[src/rtl/imem_dmem_port_arbiter_pkg.sv]
// rtl/imem_dmem_port_arbiter_pkg.sv - shared encodings and default widths for the unified memory port
package mips_mem_pkg;

  localparam int unsigned DEF_ADDR_W = 32;
  localparam int unsigned DEF_DATA_W = 32;

  typedef enum logic [1:0] {
    IDLE  = 2'd0,
    ISSUE = 2'd1,
    WAIT  = 2'd2,
    ACK   = 2'd3
  } arb_state_e;

  typedef enum logic {
    FETCH = 1'b0,
    DATA  = 1'b1
  } arb_owner_e;

  // Byte-enable width for a given data word width.
  function automatic int unsigned be_width(input int unsigned data_w);
    return data_w / 8;
  endfunction

endpackage

[src/rtl/imem_dmem_port_arbiter_if.sv]
// rtl/imem_dmem_port_arbiter_if.sv - requester and memory signal bundle around the port arbiter
interface imem_dmem_port_arbiter_if
  import mips_mem_pkg::*;
#(
  parameter int unsigned ADDR_W = DEF_ADDR_W,
  parameter int unsigned DATA_W = DEF_DATA_W
);
  localparam int unsigned BE_W = DATA_W / 8;

  // Fetch requester
  logic              if_req;
  logic [ADDR_W-1:0] if_addr;
  logic              if_ack;
  logic [DATA_W-1:0] if_rdata;
  logic              if_stall;

  // Data requester
  logic              dm_req;
  logic              dm_we;
  logic [ADDR_W-1:0] dm_addr;
  logic [DATA_W-1:0] dm_wdata;
  logic [BE_W-1:0]   dm_be;
  logic              dm_ack;
  logic [DATA_W-1:0] dm_rdata;
  logic              dm_stall;

  // Memory command/response
  logic              mem_req;
  logic              mem_we;
  logic [ADDR_W-1:0] mem_addr;
  logic [DATA_W-1:0] mem_wdata;
  logic [BE_W-1:0]   mem_be;
  logic              mem_ready;
  logic              mem_rvalid;
  logic [DATA_W-1:0] mem_rdata;

  // Arbiter side
  modport slave (
    input  if_req, if_addr,
    output if_ack, if_rdata, if_stall,
    input  dm_req, dm_we, dm_addr, dm_wdata, dm_be,
    output dm_ack, dm_rdata, dm_stall,
    output mem_req, mem_we, mem_addr, mem_wdata, mem_be,
    input  mem_ready, mem_rvalid, mem_rdata
  );

  // Pipeline plus memory wrapper side
  modport master (
    output if_req, if_addr,
    input  if_ack, if_rdata, if_stall,
    output dm_req, dm_we, dm_addr, dm_wdata, dm_be,
    input  dm_ack, dm_rdata, dm_stall,
    input  mem_req, mem_we, mem_addr, mem_wdata, mem_be,
    output mem_ready, mem_rvalid, mem_rdata
  );

endinterface

[src/rtl/imem_dmem_port_arbiter_arb_priority_sel.sv]
// rtl/imem_dmem_port_arbiter_arb_priority_sel.sv - grant decision; fairness override under ARB_FETCH_FAIRNESS_EN
module arb_priority_sel
  import mips_mem_pkg::*;
#(
  parameter int unsigned MAX_DATA_STREAK = 4,
  parameter int unsigned STREAK_W        = 3
) (
  input  logic                i_dm_req,
  input  logic                i_if_req,
  input  logic [STREAK_W-1:0] i_streak,
  output logic                o_grant_valid,
  output arb_owner_e          o_grant_owner
);

`ifndef ARB_FETCH_FAIRNESS_EN
  logic w_unused_streak;
  assign w_unused_streak = ^i_streak;
`endif

  // Data belongs to the older instruction so it wins; a long data streak hands one slot to fetch.
  always_comb begin
    o_grant_valid = i_dm_req | i_if_req;
    o_grant_owner = FETCH;
    if (i_dm_req) begin
      o_grant_owner = DATA;
    end
`ifdef ARB_FETCH_FAIRNESS_EN
    if (i_dm_req && i_if_req && (i_streak == STREAK_W'(MAX_DATA_STREAK))) begin
      o_grant_owner = FETCH;
    end
`endif
  end

endmodule

[src/rtl/imem_dmem_port_arbiter_dffare.sv]
// rtl/imem_dmem_port_arbiter_dffare.sv - enabled register with asynchronous active-low reset
module dffare #(
  parameter int unsigned   W       = 1,
  parameter logic [W-1:0]  RST_VAL = '0
) (
  input  logic         clk,
  input  logic         rst_n,
  input  logic         en,
  input  logic [W-1:0] d,
  output logic [W-1:0] q
);

  // Load d when enabled; reset value on rst_n low.
  always_ff @(posedge clk or negedge rst_n) begin
    if (!rst_n) begin
      q <= RST_VAL;
    end else if (en) begin
      q <= d;
    end
  end

endmodule

[src/rtl/imem_dmem_port_arbiter.sv]
// rtl/imem_dmem_port_arbiter.sv - fetch/data arbiter for one single-ported memory; optional ARB_FETCH_FAIRNESS_EN
module imem_dmem_port_arbiter
  import mips_mem_pkg::*;
#(
  parameter int unsigned ADDR_W          = DEF_ADDR_W,
  parameter int unsigned DATA_W          = DEF_DATA_W,
  parameter int unsigned MAX_DATA_STREAK = 4
) (
  input  logic                      clk,
  input  logic                      rst,
  imem_dmem_port_arbiter_if.slave   bus
);

  localparam int unsigned BE_W     = DATA_W / 8;
  localparam int unsigned STREAK_W = $clog2(MAX_DATA_STREAK + 1);

  arb_state_e          r_state;
  arb_state_e          w_state_nxt;
  logic                w_cmd_load;
  logic                w_if_rd_en;
  logic                w_dm_rd_en;

  logic                w_grant_valid;
  arb_owner_e          w_grant_owner;
  logic [0:0]          r_owner;
  logic [STREAK_W-1:0] w_streak;

  logic                w_cmd_we;
  logic [ADDR_W-1:0]   w_cmd_addr;
  logic [DATA_W-1:0]   w_cmd_wdata;
  logic [BE_W-1:0]     w_cmd_be;

  logic                r_mem_req;
  logic                r_mem_we;
  logic [ADDR_W-1:0]   r_mem_addr;
  logic [DATA_W-1:0]   r_mem_wdata;
  logic [BE_W-1:0]     r_mem_be;
  logic                r_if_ack;
  logic                r_dm_ack;
  logic [DATA_W-1:0]   r_if_rdata;
  logic [DATA_W-1:0]   r_dm_rdata;

  arb_priority_sel #(
    .MAX_DATA_STREAK (MAX_DATA_STREAK),
    .STREAK_W        (STREAK_W)
  ) u_sel (
    .i_dm_req      (bus.dm_req),
    .i_if_req      (bus.if_req),
    .i_streak      (w_streak),
    .o_grant_valid (w_grant_valid),
    .o_grant_owner (w_grant_owner)
  );

  // State register.
  always_ff @(posedge clk or negedge rst) begin
    if (!rst) begin
      r_state <= IDLE;
    end else begin
      r_state <= w_state_nxt;
    end
  end

  // Next state plus the load strobes for command and read-data registers.
  always_comb begin
    w_state_nxt = r_state;
    w_cmd_load  = 1'b0;
    w_if_rd_en  = 1'b0;
    w_dm_rd_en  = 1'b0;
    case (r_state)
      IDLE: begin
        if (w_grant_valid) begin
          w_cmd_load  = 1'b1;
          w_state_nxt = ISSUE;
        end
      end
      ISSUE: begin
        if (bus.mem_ready) begin
          w_state_nxt = r_mem_we ? ACK : WAIT;
        end
      end
      WAIT: begin
        if (bus.mem_rvalid) begin
          w_state_nxt = ACK;
          w_if_rd_en  = (r_owner == FETCH);
          w_dm_rd_en  = (r_owner == DATA);
        end
      end
      ACK: begin
        w_state_nxt = IDLE;
      end
      default: begin
        w_state_nxt = IDLE;
      end
    endcase
  end

  // Command fields of the granted requester; fetch is always a full-word read.
  always_comb begin
    w_cmd_we    = 1'b0;
    w_cmd_addr  = bus.if_addr;
    w_cmd_wdata = '0;
    w_cmd_be    = '1;
    if (w_grant_owner == DATA) begin
      w_cmd_we    = bus.dm_we;
      w_cmd_addr  = bus.dm_addr;
      w_cmd_wdata = bus.dm_wdata;
      w_cmd_be    = bus.dm_be;
    end
  end

`ifdef ARB_FETCH_FAIRNESS_EN
  logic                r_streak_q;
  logic                w_streak_en;
  logic [STREAK_W-1:0] w_streak_d;
  logic [STREAK_W-1:0] r_streak;

  assign r_streak_q  = 1'b0;
  assign w_streak_en = w_cmd_load &&
                       ((w_grant_owner == FETCH) || bus.if_req);
  assign w_streak_d  = (w_grant_owner == FETCH)                 ? '0 :
                       (r_streak == STREAK_W'(MAX_DATA_STREAK)) ? r_streak :
                                                                  r_streak + STREAK_W'(1);

  dffare #(.W(STREAK_W)) u_streak (
    .clk(clk), .rst_n(rst), .en(w_streak_en), .d(w_streak_d), .q(r_streak)
  );
  assign w_streak = r_streak;
`else
  assign w_streak = '0;
`endif

  dffare #(.W(1), .RST_VAL(FETCH)) u_owner (
    .clk(clk), .rst_n(rst), .en(w_cmd_load), .d(w_grant_owner), .q(r_owner)
  );
  dffare #(.W(1)) u_mem_req (
    .clk(clk), .rst_n(rst), .en(1'b1), .d(w_state_nxt == ISSUE), .q(r_mem_req)
  );
  dffare #(.W(1)) u_mem_we (
    .clk(clk), .rst_n(rst), .en(w_cmd_load), .d(w_cmd_we), .q(r_mem_we)
  );
  dffare #(.W(ADDR_W)) u_mem_addr (
    .clk(clk), .rst_n(rst), .en(w_cmd_load), .d(w_cmd_addr), .q(r_mem_addr)
  );
  dffare #(.W(DATA_W)) u_mem_wdata (
    .clk(clk), .rst_n(rst), .en(w_cmd_load), .d(w_cmd_wdata), .q(r_mem_wdata)
  );
  dffare #(.W(BE_W)) u_mem_be (
    .clk(clk), .rst_n(rst), .en(w_cmd_load), .d(w_cmd_be), .q(r_mem_be)
  );
  dffare #(.W(1)) u_if_ack (
    .clk(clk), .rst_n(rst), .en(1'b1),
    .d((w_state_nxt == ACK) && (r_owner == FETCH)), .q(r_if_ack)
  );
  dffare #(.W(1)) u_dm_ack (
    .clk(clk), .rst_n(rst), .en(1'b1),
    .d((w_state_nxt == ACK) && (r_owner == DATA)), .q(r_dm_ack)
  );
  dffare #(.W(DATA_W)) u_if_rdata (
    .clk(clk), .rst_n(rst), .en(w_if_rd_en), .d(bus.mem_rdata), .q(r_if_rdata)
  );
  dffare #(.W(DATA_W)) u_dm_rdata (
    .clk(clk), .rst_n(rst), .en(w_dm_rd_en), .d(bus.mem_rdata), .q(r_dm_rdata)
  );

  assign bus.mem_req   = r_mem_req;
  assign bus.mem_we    = r_mem_we;
  assign bus.mem_addr  = r_mem_addr;
  assign bus.mem_wdata = r_mem_wdata;
  assign bus.mem_be    = r_mem_be;
  assign bus.if_ack    = r_if_ack;
  assign bus.dm_ack    = r_dm_ack;
  assign bus.if_rdata  = r_if_rdata;
  assign bus.dm_rdata  = r_dm_rdata;

  // Stalls come only from requests and registered acks, never from memory inputs.
  assign bus.if_stall  = bus.if_req & ~r_if_ack;
  assign bus.dm_stall  = bus.dm_req & ~r_dm_ack;

endmodule

[src/flat_wrapper.sv]
// flat-port wrapper written by rule: the top's interface ports become plain ports
module imem_dmem_port_arbiter_flat import mips_mem_pkg::*;
#(
  parameter int unsigned ADDR_W          = DEF_ADDR_W,
  parameter int unsigned DATA_W          = DEF_DATA_W,
  parameter int unsigned MAX_DATA_STREAK = 4
)
  (clk, rst, bus_if_req, bus_if_addr, bus_if_ack, bus_if_rdata, bus_if_stall, bus_dm_req, bus_dm_we, bus_dm_addr, bus_dm_wdata, bus_dm_be, bus_dm_ack, bus_dm_rdata, bus_dm_stall, bus_mem_req, bus_mem_we, bus_mem_addr, bus_mem_wdata, bus_mem_be, bus_mem_ready, bus_mem_rvalid, bus_mem_rdata);
  imem_dmem_port_arbiter_if #(.ADDR_W(ADDR_W), .DATA_W(DATA_W)) bus_i ();
  input  logic clk;
  input  logic rst;
  input wire logic [$bits(bus_i.if_req)-1:0] bus_if_req;
  input wire logic [$bits(bus_i.if_addr)-1:0] bus_if_addr;
  output wire logic [$bits(bus_i.if_ack)-1:0] bus_if_ack;
  output wire logic [$bits(bus_i.if_rdata)-1:0] bus_if_rdata;
  output wire logic [$bits(bus_i.if_stall)-1:0] bus_if_stall;
  input wire logic [$bits(bus_i.dm_req)-1:0] bus_dm_req;
  input wire logic [$bits(bus_i.dm_we)-1:0] bus_dm_we;
  input wire logic [$bits(bus_i.dm_addr)-1:0] bus_dm_addr;
  input wire logic [$bits(bus_i.dm_wdata)-1:0] bus_dm_wdata;
  input wire logic [$bits(bus_i.dm_be)-1:0] bus_dm_be;
  output wire logic [$bits(bus_i.dm_ack)-1:0] bus_dm_ack;
  output wire logic [$bits(bus_i.dm_rdata)-1:0] bus_dm_rdata;
  output wire logic [$bits(bus_i.dm_stall)-1:0] bus_dm_stall;
  output wire logic [$bits(bus_i.mem_req)-1:0] bus_mem_req;
  output wire logic [$bits(bus_i.mem_we)-1:0] bus_mem_we;
  output wire logic [$bits(bus_i.mem_addr)-1:0] bus_mem_addr;
  output wire logic [$bits(bus_i.mem_wdata)-1:0] bus_mem_wdata;
  output wire logic [$bits(bus_i.mem_be)-1:0] bus_mem_be;
  input wire logic [$bits(bus_i.mem_ready)-1:0] bus_mem_ready;
  input wire logic [$bits(bus_i.mem_rvalid)-1:0] bus_mem_rvalid;
  input wire logic [$bits(bus_i.mem_rdata)-1:0] bus_mem_rdata;
  assign bus_i.if_req = bus_if_req;
  assign bus_i.if_addr = bus_if_addr;
  assign bus_if_ack = bus_i.if_ack;
  assign bus_if_rdata = bus_i.if_rdata;
  assign bus_if_stall = bus_i.if_stall;
  assign bus_i.dm_req = bus_dm_req;
  assign bus_i.dm_we = bus_dm_we;
  assign bus_i.dm_addr = bus_dm_addr;
  assign bus_i.dm_wdata = bus_dm_wdata;
  assign bus_i.dm_be = bus_dm_be;
  assign bus_dm_ack = bus_i.dm_ack;
  assign bus_dm_rdata = bus_i.dm_rdata;
  assign bus_dm_stall = bus_i.dm_stall;
  assign bus_mem_req = bus_i.mem_req;
  assign bus_mem_we = bus_i.mem_we;
  assign bus_mem_addr = bus_i.mem_addr;
  assign bus_mem_wdata = bus_i.mem_wdata;
  assign bus_mem_be = bus_i.mem_be;
  assign bus_i.mem_ready = bus_mem_ready;
  assign bus_i.mem_rvalid = bus_mem_rvalid;
  assign bus_i.mem_rdata = bus_mem_rdata;
  imem_dmem_port_arbiter #(.ADDR_W(ADDR_W), .DATA_W(DATA_W), .MAX_DATA_STREAK(MAX_DATA_STREAK)) u_core (.clk(clk), .rst(rst), .bus(bus_i));
endmodule
[config.mk]
export PLATFORM = asap7
export DESIGN_NAME = imem_dmem_port_arbiter_flat
export DESIGN_NICKNAME = d
export VERILOG_FILES = /design/src/rtl/imem_dmem_port_arbiter_pkg.sv /design/src/rtl/imem_dmem_port_arbiter_if.sv /design/src/rtl/imem_dmem_port_arbiter_arb_priority_sel.sv /design/src/rtl/imem_dmem_port_arbiter_dffare.sv /design/src/rtl/imem_dmem_port_arbiter.sv /design/src/flat_wrapper.sv
export SDC_FILE = /design/constraint.sdc
export NUM_CORES = 1
export LEC_CHECK = 0
export ABC_CLOCK_PERIOD_IN_PS = 900
export BUFFER_PORTS_ARGS = -buffer_cell BUFx2_ASAP7_75t_R
export CAP_MARGIN = 5
export CORE_AREA = 1 1 16.6 16.8
export CORNER = WC
export CTS_CLUSTER_SIZE = 12
export DETAILED_ROUTE_END_ITERATION = 6
export DIE_AREA = 0 0 17.6 17.8
export HOLD_SLACK_MARGIN = 15.0
export PLACE_DENSITY = 0.67
export SLEW_MARGIN = 10
export SYNTH_ARGS = -nofsm -noshare
export SYNTH_HDL_FRONTEND = slang
export SYNTH_SLANG_ARGS = --single-unit
[constraint.sdc]
# times in ps, capacitances in fF
create_clock -name clk -period 900 [get_ports clk]
set_input_delay 180 -clock clk [delete_from_list [all_inputs] [get_ports clk]]
set_output_delay 180 -clock clk [all_outputs]
set_load 5 [all_outputs]
=== Yosys cells after proc, flatten, opt, wreduce, memory -nomap -nowiden ===
Index checks and enable logic that the tools add are counted.

* Register bits: 139
* Bits in latches: 0
* RAM bits: 0
* Memory bits (read-only): 0
* Output and inout port bits: 138
* Logic and storage cells: 41
* Memories: 0

* Add/sub/neg operators: 0
* Multipliers: 0
* Divide/modulo/power cells: 0
* Magnitude comparators: 0
* Equal/unequal tests: 5
* Shift operators: 0
* Mux-type cells: 16
* Bitwise operators: 6
* Reductions and logical operators: 3

{| class="wikitable"
|+ Operators by type and width
! cell !! count
|-
| $mux W32 || 2
|-
| $mux W1 || 9
|-
| $pmux W2 S4 || 1
|-
| $eq A2 B2 Y1 const B || 3
|-
| $mux W2 || 3
|-
| $eq A2 B1 Y1 const B || 2
|-
| $mux W4 || 1
|-
| $not A1 Y1 || 3
|-
| $and A1 B1 Y1 || 2
|-
| $logic_and A1 B1 Y1 || 2
|-
| $logic_not A2 Y1 || 1
|-
| $or A1 B1 Y1 || 1
|}

=== Longest topological paths before layout ===
Gate-level depths: netlist of run 1.

* Word-level depth: 5
* Mapped depth: 6
* Gate-level depth less buffers: 3

=== By module ===
From an unflattened synthesis of run 1, not the netlist that was laid out.

* Cells, all modules: 729
* Area total of the unflattened synthesis: 102.352 um2

{| class="wikitable"
|+ By module, submodules not included
! module !! instances !! cells an instance !! area an instance (um2)
|-
| dffare at u_core.u_dm_rdata ... || 4 || 136 || 20.893
|-
| imem_dmem_port_arbiter || 1 || 140 || 12.612
|-
| dffare at u_core.u_dm_ack ... || 5 || 5 || 0.656
|-
| dffare at u_core.u_mem_be || 1 || 18 || 2.639
|-
| arb_priority_sel || 1 || 2 || 0.248
|}

=== Least setup slack after synthesis of run 1 ===
No wires, ideal clock.

* Path kind: input to output
* From: input bus_dm_req
* To: output bus_dm_stall
* Data arrival time: 357.2 ps
* Data required time: 720.0 ps
* Setup slack: 362.8 ps
* Stages on the path: 4
* Buffers on the path: 3
* Cells stage by stage: BUFx3 BUFx3 BUFx2 AND2x2

* Word-level cells in the longest chain between the ends: 1

{| class="wikitable"
|+ Ends and longest elaborated chain
! item !! line !! RTL
|-
| start, declared || flat_wrapper.sv:17 || <nowiki>input wire logic [$bits(bus_i.dm_req)-1:0] bus_dm_req;</nowiki>
|-
| $and A1 B1 Y1 || imem_dmem_port_arbiter.sv:177 || <nowiki>assign bus.dm_stall = bus.dm_req & ~r_dm_ack;</nowiki>
|-
| end, declared || flat_wrapper.sv:24 || <nowiki>output wire logic [$bits(bus_i.dm_stall)-1:0] bus_dm_stall;</nowiki>
|}

Every way passes these cells.

=== Final worst setup path of run 1 ===
Same ends and word-level chain as after synthesis.

==> metrics list, run 1 <==
- The clock arrives with 8.62 ps of skew.
- Global routing consumed, over all layers together, 9.30% of the routing resources.
* Number of levels in the clock H-tree: 4
* Area Overhead vs Synth: 31.7%
- Average routed wire per standard cell: 2.05 um
* Number of distinct standard cells referenced by the synthesized netlist: 23
* Highest ir drop seen on vdd: 0.00203 V
* Synthesized instance count: 681
- After the last flow step, the layout net total stands at 1179.
- Reported leakage power: 1110 nW
- Setup crit start kind: input pin
- Crit path setup slack, layout: 327 ps
- Transition time of the tightest slew-check pin: 237 ps
- Input/output buffers: 276
- Synthesis inferred 139 register bits.
- The clock net in this run drives a total of 139 sinks.
- For this design the ratio of total power to cell area is 6280 nW/um^2.
- TritonCTS created 17 clock buffers.
- In this run the cell area measured after placement is 119 sq um.
- Total wire length: 2400 um
- After floorplanning, the core was sized to cover 244 sq um.
* Worst Hold Margin: 75.4 ps
* Height of the die: 17.8 um
* Worst path arrival time: 393 ps
- Fmax: 1.75 GHz
- Antenna diode count: 0
- Setup violations remaining at the end of the flow were counted as 0.
- Top-Level Pins: 277
- Summed over all layers, the global routing overflow is 0.
* Effective utilization at floorplan: 39.2%
* Biggest fanout along the worst timing path: 74
* Final critical-path share of the clock period: 63.6%
* Area enclosed by the die boundary: 313 sq um
* Buffer depth of the longest clock path: 2
* Half-perimeter wire length after detailed placement: 1720 um
- In this run the remaining antenna-violating nets after routing total 0.
- Setup total negative slack on the finished layout was measured at 0 ps.
* Placed Cells incl. Taps: 1137
- Before CTS, the worst setup slack after placement is 284 ps.
- After floorplanning, the core was divided into 58 placement rows.
- Measured along the x axis, the die boundary spans 17.6 um.
- Unrepaired setup endpoints after global routing: no
- Filler-free cell count of the finished design: 1169
- The tree is rooted in a BUFx4_ASAP7_75t_R.
- Endpoint required time on the critical path: 720 ps
* Maximum number of pins on one net before global-route repair: 88
- The layout has 1409 filler cells.
- Most common cell in the synthesized netlist: INVx1_ASAP7_75t_R
- Summed area of non-filler cells in the final layout: 126 sq um
- The run finished with clean final reports.
- Detailed-route via count: 7432
- The worst pin sits at a relative slew slack of 25.9%.
* Post-CTS setup repair buffer count: 0
- Portion of the post-synthesis area used by sequential elements: 55.2%
* Cell area after technology mapping: 95.5 sq um
* First DRT Iteration DRCs: 179
- The count of endpoints failing hold in the final timing report is 0.
- Total DRC errors in the routed layout: 0
* Final period demand of the worst path: 573 ps
- Before antenna repair, the detailed router went through 4 iterations.
- The number of global-route vias before repair came to 7137.
* Clock-pin slew of the registers on the worst-case setup and hold paths: 29 ps
- Yosys top cell by area: DFFASRHQNx1_ASAP7_75t_R
- Across the run, the number of max-cap violations was 0.
- Proportion of layout cells with a drive suffix above 1: 34.2%
- CTS tree: built
- Dominant synthesized flop cell: DFFASRHQNx1_ASAP7_75t_R
- The path class of the tightest hold or removal check is in2async.
- YS warnings: 1
- For this run, asynchronously set or reset flops after synthesis account for 100%.
* Average cell area after synthesis: 0.140 sq um
* Cell types with the largest area share after synthesis: DFFASRHQNx1_ASAP7_75t_R 55%, INVx1_ASAP7_75t_R 8.1%, AO21x1_ASAP7_75t_R 6.0%, BUFx2_ASAP7_75t_R 4.5%, OA211x2_ASAP7_75t_R 4.2%
- Ranked by instance count, the synthesized netlist is headed by 178 x INVx1_ASAP7_75t_R, 139 x DFFASRHQNx1_ASAP7_75t_R, 65 x AO21x1_ASAP7_75t_R, 59 x BUFx2_ASAP7_75t_R.
- Utilization after layout: 51.7%
* Share of the synthesized area in the top cell type: 55.2%
* Source-to-sink clock delay at the later pin of the worst-skew pair: 123 ps
- Cells resized by post-CTS repair: 0
* Pwr Total: 0.791 mW
* Global-route wire length before repair: 3690 um
- Vias per inst: 6.36
- Total count of max-transition violations in the final report: 0
* Critical Path End Type: output port
* Number of hold-repair buffers added at the cts stage: 0
* Final Wtd Congestion: 0.549
- Type of the setup path with the least slack: in2out
[placed cells by master, fill, tap and decap left out, types with 3 or more instances in the layout]
cell type                 count
BUFx2_ASAP7_75t_R           278
INVx1_ASAP7_75t_R           177
DFFASRHQNx1_ASAP7_75t_R     139
TIEHIx1_ASAP7_75t_R         139
AO21x1_ASAP7_75t_R           65
AND3x1_ASAP7_75t_R           34
OA211x2_ASAP7_75t_R          34
AO32x1_ASAP7_75t_R           33
NAND2x1_ASAP7_75t_R          33
AOI21x1_ASAP7_75t_R          33
AND4x1_ASAP7_75t_R           32
BUFx10_ASAP7_75t_R           16
CKINVDCx5p33_ASAP7_75t_R      5
AND2x2_ASAP7_75t_R            4
AOI22x1_ASAP7_75t_R           4
OA21x2_ASAP7_75t_R            3
INVx6_ASAP7_75t_R             3
[critical path, stage by stage]
cell and delay (ps):
BUFx4_ASAP7_75t_R 111, AND2x2_ASAP7_75t_R 57, BUFx2_ASAP7_75t_R 42
[worst paths after layout]
check / start / endpoint / slack (ps) / cells after the start
min in group clk: u_core.u_mem_addr.q[31] / u_core.u_mem_addr.q[31] / 83 / 1
worst max-delay path: bus_dm_req / bus_dm_stall / 327 / 3
worst min-delay path: rst / u_core.u_mem_wdata.q[28] / 75 / 1
max in group asynchronous: rst / u_core.u_mem_addr.q[24] / 584 / 2
worst min register to register: u_core.u_mem_addr.q[31] / u_core.u_mem_addr.q[31] / 83 / 1
worst max register to register: u_core.r_state[0] / u_core.u_if_rdata.q[20] / 388 / 4
[final cells by class]
class	count	area (sq um)	area share [%]
flip-flops and latches	139	52.7	41.9
multi-input cells	282	28.5	22.6
clock inverters	15	3.19	2.54
tie cells	139	6.08	4.83
well taps	116	3.38	2.69
clock buffers	17	3.37	2.68
inverters	178	7.80	6.20
repair buffers	283	20.8	16.6
[state kept, by name, indices dropped and copies added, names as in the netlist, 2 cells and up]
signal / count
u_core.u_if_rdata.q: 32
u_core.r_state: 2
u_core.u_mem_wdata.q: 32
u_core.u_mem_be.q: 4
u_core.u_dm_rdata.q: 32
u_core.u_mem_addr.q: 32
[power breakdown]
group | leakage [nW] | internal [mW] | total [mW] | switching, mW
logic | 688 | 0.134 | 0.384 | 0.250
clock network | 101 | 0.0713 | 0.142 | 0.0705
registers | 325 | 0.235 | 0.265 | 0.0297
total | 1110 | 0.440 | 0.791 | 0.350
[per-layer routing]
| metal | vias up | wire length [um] | GRT usage, % |
|---|---|---|---|
| M4 | 188 | 256 | 3.47 |
| M3 | 520 | 1110 | 17.7 |
| M1 | 2753 | - | - |
| M5 | 0 | 207 | 5.21 |
| M2 | 3971 | 824 | 19.9 |
| M7 | - | 0 | 0 |
| M6 | 0 | 0 | 0 |
[cell families after synthesis]
family / share of synthesized area (%)
other: 0.0458
DFF: 55.2
AOI/OAI and AO/OA: 19.2
buffers and inverters: 15.0
and+or+nand+nor: 10.6
Power figures use the tool's default switching activity.
==> run 2, diff against run 1 <==
--- a/config.mk
+++ b/config.mk
@@ -5,7 +5,7 @@
 export SDC_FILE = /design/constraint.sdc
 export NUM_CORES = 1
 export LEC_CHECK = 0
-export ABC_CLOCK_PERIOD_IN_PS = 900
+export ABC_CLOCK_PERIOD_IN_PS = 570
 export BUFFER_PORTS_ARGS = -buffer_cell BUFx2_ASAP7_75t_R
 export CAP_MARGIN = 5
 export CORE_AREA = 1 1 16.6 16.8
==> constraint.sdc (replaced) <==
# times in ps, capacitances in fF
create_clock -name clk -period 570 [get_ports clk]
set_input_delay 114 -clock clk [delete_from_list [all_inputs] [get_ports clk]]
set_output_delay 114 -clock clk [all_outputs]
set_load 5 [all_outputs]
==> metrics list, run 2 (synthesis gave the netlist of run 1 again) <==
* Status: completed
* # fillers: 1382
* Post-CTS setup repair buffer count: 0
- Number of buffers created by CTS: 17
- Count of final setup violators: 0
- TritonCTS built the clock tree.
- Before antenna repair, the detailed router went through 4 iterations.
- Type of the setup path with the least slack: reg2reg
- After layout, the worst path uses 81.5% of the clock period.
* Half-perimeter wire length after detailed placement: 1750 um
- The critical path starts at u_core.r_state[1].
- Worst path arrival time: 545 ps
- Reported leakage power: 1130 nW
- Max-cap violation count: 0
- Area enclosed by the die boundary: 313 sq um
- Most common cell after layout, fill and taps aside: BUFx2_ASAP7_75t_R
* Proportion of layout cells with a drive suffix above 1: 34.9%
- Worst-case register-to-register setup slack: 106 ps
- Source-to-sink clock delay at the later pin of the worst-skew pair: 123 ps
- Together, buffers and inverters on the worst path number 1.
* Endpoint required time on the critical path: 651 ps
- Ordered cell list for the critical path: AND2x4 > OAI21x1 > BUFx3 > AOI22x1
- Maximum number of pins on one net before global-route repair: 72
- In this run the worst path has a maximum fanout of 36.
* Top-Level Pins: 277
- Effective utilization at floorplan: 39.2%
* # rows: 58
- Grouping stages by cell kind, the critical path spends the most delay in flip-flops.
* Height of the die: 17.8 um
- Sum of negative setup slack: 0 ps
- Across the VDD grid, the largest voltage drop is 0.00354 V.
- Overflow after GRT: 0
- The count of endpoints failing hold in the final timing report is 0.
- Vias in the first global route: 7130
* Area Overhead vs Synth: 31.0%
- Crit path max-delay cell type: DFFASRHQNx1_ASAP7_75t_R
* Startpoint of the worst hold path: bus_dm_be[3]
- Port buffering added 276 buffers.
- Utilization after layout: 51.4%
- In the routed design, unresolved DRC markers number 0.
* Chip width: 17.6 um
- Pre-CTS WS: 118 ps
- Buffer depth of the longest clock path: 2
* Average routed wire per standard cell: 2.06 um
- In this design, the stage delay of the slowest critical-path cell is 139 ps.
* TritonCTS sink count: 139
- Dividing the detail-routed via count by the number of cells gives 6.35.
- Antenna-violating nets left: 0
- End point of the critical path: u_core.u_mem_be.q[0]
* Final period demand of the worst path: 464 ps
- The endpoint identified for the worst register-to-register timing path is u_core.u_mem_be.q[0].
- The detailed router finished its first iteration with 165 violations.
- In this run the critical register-to-register path is launched from u_core.r_state[1].
- Clock-pin slew of the registers on the worst-case setup and hold paths: 23 ps
* GRT Resource Usage Total: 9.32%
- Total wire length: 2430 um
- Cell at the root of the clock tree: BUFx4_ASAP7_75t_R
* Number of levels in the clock H-tree: 4
* Global-route wire length before repair: 3680 um
- The number of gates resized after CTS was 0.
- Detailed-route via count: 7492
* Transition time of the tightest slew-check pin: 263 ps
- Final Wtd Congestion: 0.560
* Total count of max-transition violations in the final report: 0
* Post-Route Skew: 7.29 ps
* Path category of the worst min-delay check: in2reg
- Fmax: 2.15 GHz
- Crit path setup slack, layout: 106 ps
* Number of cell instances on the worst register-to-register path: 4
* Core area: 244 sq um
- In this run the tightest slew margin relative to its limit is 17.9%.
- Unrepaired setup endpoints after global routing: no
- Critical Path End Type: flop
- Commonest non-fill, non-tap cells in the layout: 287 x BUFx2_ASAP7_75t_R, 177 x INVx1_ASAP7_75t_R, 139 x DFFASRHQNx1_ASAP7_75t_R, 139 x TIEHIx1_ASAP7_75t_R, 65 x AO21x1_ASAP7_75t_R
- CP Depth: 4
* Setup crit start kind: flop
- Power density normalized to cell area: 9940 nW/um^2
- The repair_antennas step left the layout with diodes totalling 0.
- Total Nets Final: 1190
-- run 2: worst reg2reg max path, stage by stage (launching register included) --
cell and delay (ps):
DFFASRHQNx1_ASAP7_75t_R 139, AND2x4_ASAP7_75t_R 79, OAI21x1_ASAP7_75t_R 51, BUFx3_ASAP7_75t_R 96, AOI22x1_ASAP7_75t_R 58
-- run 2: how the worst min path moves through the flow --
stage | to | depth (start not counted)
after detailed placement | u_core.u_mem_addr.q[3] | 1
after floorplan | u_core.u_mem_be.q[0] | 1
after CTS | u_core.u_mem_be.q[3] | 3
after global routing | u_core.u_mem_wdata.q[18] | 2
final | u_core.u_mem_be.q[3] | 3
after global placement | u_core.u_mem_be.q[2] | 1
-- run 2: stage by stage --
step | instances | instance area (sq um) | power (mW) | hold slack, ps
CTS | 1174 | 125 | 1.25 | 17.0
detailed placement | 1141 | 120 | 1.04 | 83.7
global route | 1180 | 125 | 1.29 | 15.1
global placement | 1141 | 120 | 1.03 | 83.4
finish | 1180 | 125 | 1.24 | 20.5
floorplan | 819 | 102 | 0.906 | 80.1
-- run 2: cell type report --
type	count	area, sq um	area share, %
Clock inverter	11	1.06	0.850
Tap cell	116	3.38	2.70
Clock buffer	21	3.97	3.17
Sequential cell	139	52.7	42.1
Timing Repair Buffer	294	21.7	17.4
Inverter	178	7.80	6.23
Tie cell	139	6.08	4.86
Multi-Input combinational cell	282	28.5	22.7
-- run 2: routing by layer --
metal	wire length (um)	track usage [%]	vias up
M6	0	0	0
M5	185	4.83	0
M7	0	0	-
M2	817	19.8	4004
M4	282	4.15	186
M1	-	-	2775
M3	1140	17.6	527
-- run 2: timing repair --
action | 4_1_cts | 5_1_grt
endpoints found under the setup margin | 0 | 0
hold buffers | 1 | 6
endpoints found under the hold margin | 16 | 6
-- run 2: power by group --
part           switching, mW  internal, mW
clock                 0.0961         0.121
sequential            0.0478         0.371
combinational          0.395         0.213
==> run 3, diff against run 2 <==
--- a/config.mk
+++ b/config.mk
@@ -5,16 +5,17 @@
 export SDC_FILE = /design/constraint.sdc
 export NUM_CORES = 1
 export LEC_CHECK = 0
-export ABC_CLOCK_PERIOD_IN_PS = 570
+export ABC_AREA = 1
+export ABC_CLOCK_PERIOD_IN_PS = 420
 export BUFFER_PORTS_ARGS = -buffer_cell BUFx2_ASAP7_75t_R
 export CAP_MARGIN = 5
-export CORE_AREA = 1 1 16.6 16.8
+export CORE_AREA = 1 1 17 17.2
 export CORNER = WC
 export CTS_CLUSTER_SIZE = 12
 export DETAILED_ROUTE_END_ITERATION = 6
-export DIE_AREA = 0 0 17.6 17.8
+export DIE_AREA = 0 0 18 18.2
 export HOLD_SLACK_MARGIN = 15.0
-export PLACE_DENSITY = 0.67
+export PLACE_DENSITY = 0.69
 export SLEW_MARGIN = 10
 export SYNTH_ARGS = -nofsm -noshare
 export SYNTH_HDL_FRONTEND = slang
==> constraint.sdc (replaced) <==
# times in ps, capacitances in fF
create_clock -name clk -period 420 [get_ports clk]
set_input_delay 84 -clock clk [delete_from_list [all_inputs] [get_ports clk]]
set_output_delay 84 -clock clk [all_outputs]
set_load 5 [all_outputs]
==> metrics list, run 3 <==
* Worst path arrival time: 480 ps
- Overflow after GRT: 0
* Summed area of non-filler cells in the final layout: 142 sq um
- The final layout contains routed wiring with a total length of 2290 um.
- In the final layout, the share of cells above drive strength 1 is 43.1%.
* Area fraction in compound gates after synthesis: 18.6%
- Final Wtd Congestion: 0.542
- Cell area after technology mapping: 101 sq um
- The clock passes through at most 2 buffers.
- The first TritonRoute pass finished after 3 iterations.
- Derived from the worst setup path, the maximum achievable clock frequency is 2.54 GHz.
* Core area: 254 sq um
* Most common cell in the synthesized netlist: INVx1_ASAP7_75t_R
- The die is 18.2 um tall.
- Count of final setup violators: 0
- The finished layout holds 1365 standard cells, fillers aside.
- Clock tree synthesis found a total of 139 sinks.
* Cell types with the largest area share after synthesis: DFFASRHQNx1_ASAP7_75t_R 52%, INVx1_ASAP7_75t_R 9.0%, NAND2x2_ASAP7_75t_R 7.6%, OAI21x1_ASAP7_75t_R 7.5%, NAND2x1_ASAP7_75t_R 4.3%
- The worst path uses 93.9% of the clock period.
- After clock tree synthesis, the clock-pin slew on the worst setup and hold paths is 24 ps.
* Vias in the first global route: 7414
- In the global route stage, overall resource usage came out at 8.47%.
* Setup crit start kind: flop
* Final period demand of the worst path: 394 ps
- Utilization after layout: 56.2%
* Transition time of the tightest slew-check pin: 128 ps
- Pre-CTS WS: 30.7 ps
* Number of buffers created by CTS: 17
- In this run the worst path has a maximum fanout of 9.
- Of all flip-flops after synthesis, the portion carrying an async set or reset was 100%.
- Entering global routing, the biggest net connects 43 pins.
- First DRT Iteration DRCs: 106
- Synthesis instantiated 20 different standard cells from the library.
* Final hold violation count: 0
- Reported leakage power: 1320 nW
- Input and output buffers added on the ports amount to 276.
- The floorplan has 59 rows.
* Commonest cells in the netlist: 207 x INVx1_ASAP7_75t_R, 139 x DFFASRHQNx1_ASAP7_75t_R, 65 x OAI21x1_ASAP7_75t_R, 53 x NAND2x2_ASAP7_75t_R, 50 x NAND2x1_ASAP7_75t_R
* Yosys top cell by area: DFFASRHQNx1_ASAP7_75t_R
- After Yosys synthesis, full adders, half adders and majority gates account for 0% of the synthesized area.
- Power spread over the standard cell area amounts to 13000 nW/um^2.
- In the synthesized netlist, the number of instances is 699.
- After synthesis, the largest family of logic cells by area is compound AO/OA/AOI/OAI gates.
- Chip width: 18 um
- Average routed wire per standard cell: 1.68 um
* Post-CTS setup repair buffer count: 0
- Detailed-route via count: 7641
* CTS tree: built
- In this run the number of H-tree levels came out at 4.
- Area enclosed by the die boundary: 328 sq um
- Sum of negative setup slack: 0 ps
- Setup repair after global routing left no endpoint under its margin.
* Area Overhead vs Synth: 40.9%
- At the end of the flow, the number of nets in the layout was 1373.
- Average cell area after synthesis: 0.145 sq um
- Once detailed placement completed, the half-perimeter wirelength came to 1690 um.
* YS warnings: 1
* Portion of the post-synthesis area used by sequential elements: 52.1%
- Post-place instance area: 129 sq um
- Cell at the root of the clock tree: BUFx4_ASAP7_75t_R
- For the worst-skew pair, the clock arrives at the later sink with an insertion delay of 122 ps.
* Share of synthesized cell area in and, or, nand and nor gates: 15.9%
* Endpoint required time on the critical path: 506 ps
- For this run, the leading register cell type out of synthesis is DFFASRHQNx1_ASAP7_75t_R.
* Antenna-violating nets left: 0
- Global-route wire length before repair: 3570 um
- Crit path setup slack, layout: 25.5 ps
* Post-synthesis share of cell area spent on xor and xnor gates: 0%
- Placed Cells incl. Taps: 1217
- Highest ir drop seen on vdd: 0.00520 V
* Critical Path End Type: flop
- 0 antenna diodes ended up in the layout.
- Across the routed clock network, the largest skew measured is 8.64 ps.
- The filler cells instantiated in the layout total 1337.
- Top-Level Pins: 277
* Yosys reg bits: 139
* Worst Hold Margin: 20.8 ps
- The run finished with clean final reports.
* Share of the synthesized area in the top cell type: 52.1%
- The library cell used most frequently in the layout, excluding fill and tap cells, is BUFx2_ASAP7_75t_R.
- The count of pins over their slew limit came to 0.
* Path category of the worst min-delay check: in2reg
- The design draws 1.85 mW.
* Max-cap violation count: 0
- Number of hold-repair buffers added at the cts stage: 95
- Effective utilization at floorplan: 39.8%
* Slew HR: 60.1%
- Type of the setup path with the least slack: reg2reg
* Vias per inst: 5.60
- Total DRC errors in the routed layout: 0
- Commonest non-fill, non-tap cells in the layout: 397 x BUFx2_ASAP7_75t_R, 206 x INVx1_ASAP7_75t_R, 139 x DFFASRHQNx1_ASAP7_75t_R, 139 x TIEHIx1_ASAP7_75t_R, 65 x OAI21x1_ASAP7_75t_R
-- run 3: worst paths after layout --
| path | slack (ps) | cells past startpoint | to | startpoint |
|---|---|---|---|---|
| setup / recovery | 26 | 7 | u_core.u_dm_rdata.q[2] | u_core.r_state[1] |
| hold reg to reg | 86 | 1 | u_core.u_mem_be.q[2] | u_core.u_mem_be.q[2] |
| setup reg to reg | 26 | 7 | u_core.u_dm_rdata.q[2] | u_core.r_state[1] |
| max in group asynchronous | 319 | 4 | u_core.u_mem_addr.q[11] | rst |
| hold / removal | 21 | 4 | u_core.u_dm_rdata.q[26] | bus_mem_rdata[26] |
| min in group asynchronous | 38 | 4 | u_core.u_if_rdata.q[27] | rst |
-- run 3: routing by layer --
layer / share of wire [%] / global-route usage [%] / vias up / wire (um)
M1: - / - / 3001 / -
M2: 34 / 17.7 / 3978 / 788
M3: 49 / 17.1 / 497 / 1120
M4: 11 / 3.61 / 165 / 246
M5: 6.2 / 3.28 / 0 / 142
M6: 0 / 0 / 0 / 0
M7: 0 / 0 / - / 0
-- run 3: cell type report --
| type | instances | area [sq um] | share of cell area (%) |
|---|---|---|---|
| clock inverter | 12 | 1.30 | 0.911 |
| inverter | 209 | 9.24 | 6.49 |
| clock buffer | 20 | 3.79 | 2.66 |
| tap | 118 | 3.44 | 2.41 |
| sequential | 139 | 52.7 | 37.0 |
| timing repair buffer | 413 | 31.0 | 21.8 |
| tie | 139 | 6.08 | 4.27 |
| multi-input combinational | 315 | 34.9 | 24.5 |
-- run 3: worst max-delay path: stages, from the launching register on --
cell and delay (ps):
DFFASRHQNx1_ASAP7_75t_R 120, INVx4_ASAP7_75t_R 26, NAND3x2_ASAP7_75t_R 36, INVx4_ASAP7_75t_R 24, NAND2x2_ASAP7_75t_R 31, BUFx2_ASAP7_75t_R 73, NAND2x1_ASAP7_75t_R 29, OAI21x1_ASAP7_75t_R 15
-- run 3: kinds of logic (layout without fill, tap and decap cells) --
family                 after synthesis  after routing
AO/OA/AOI/OAI                      169            169
buffers and inverters              244            654
flip-flops                         139            139
other                                1            139
AND/OR/NAND/NOR                    146            146
-- run 3: power by group --
group / total, mW / internal (mW) / switching [mW]
sequential: 0.576 / 0.527 / 0.0486
clock: 0.286 / 0.157 / 0.128
combinational: 0.985 / 0.354 / 0.630
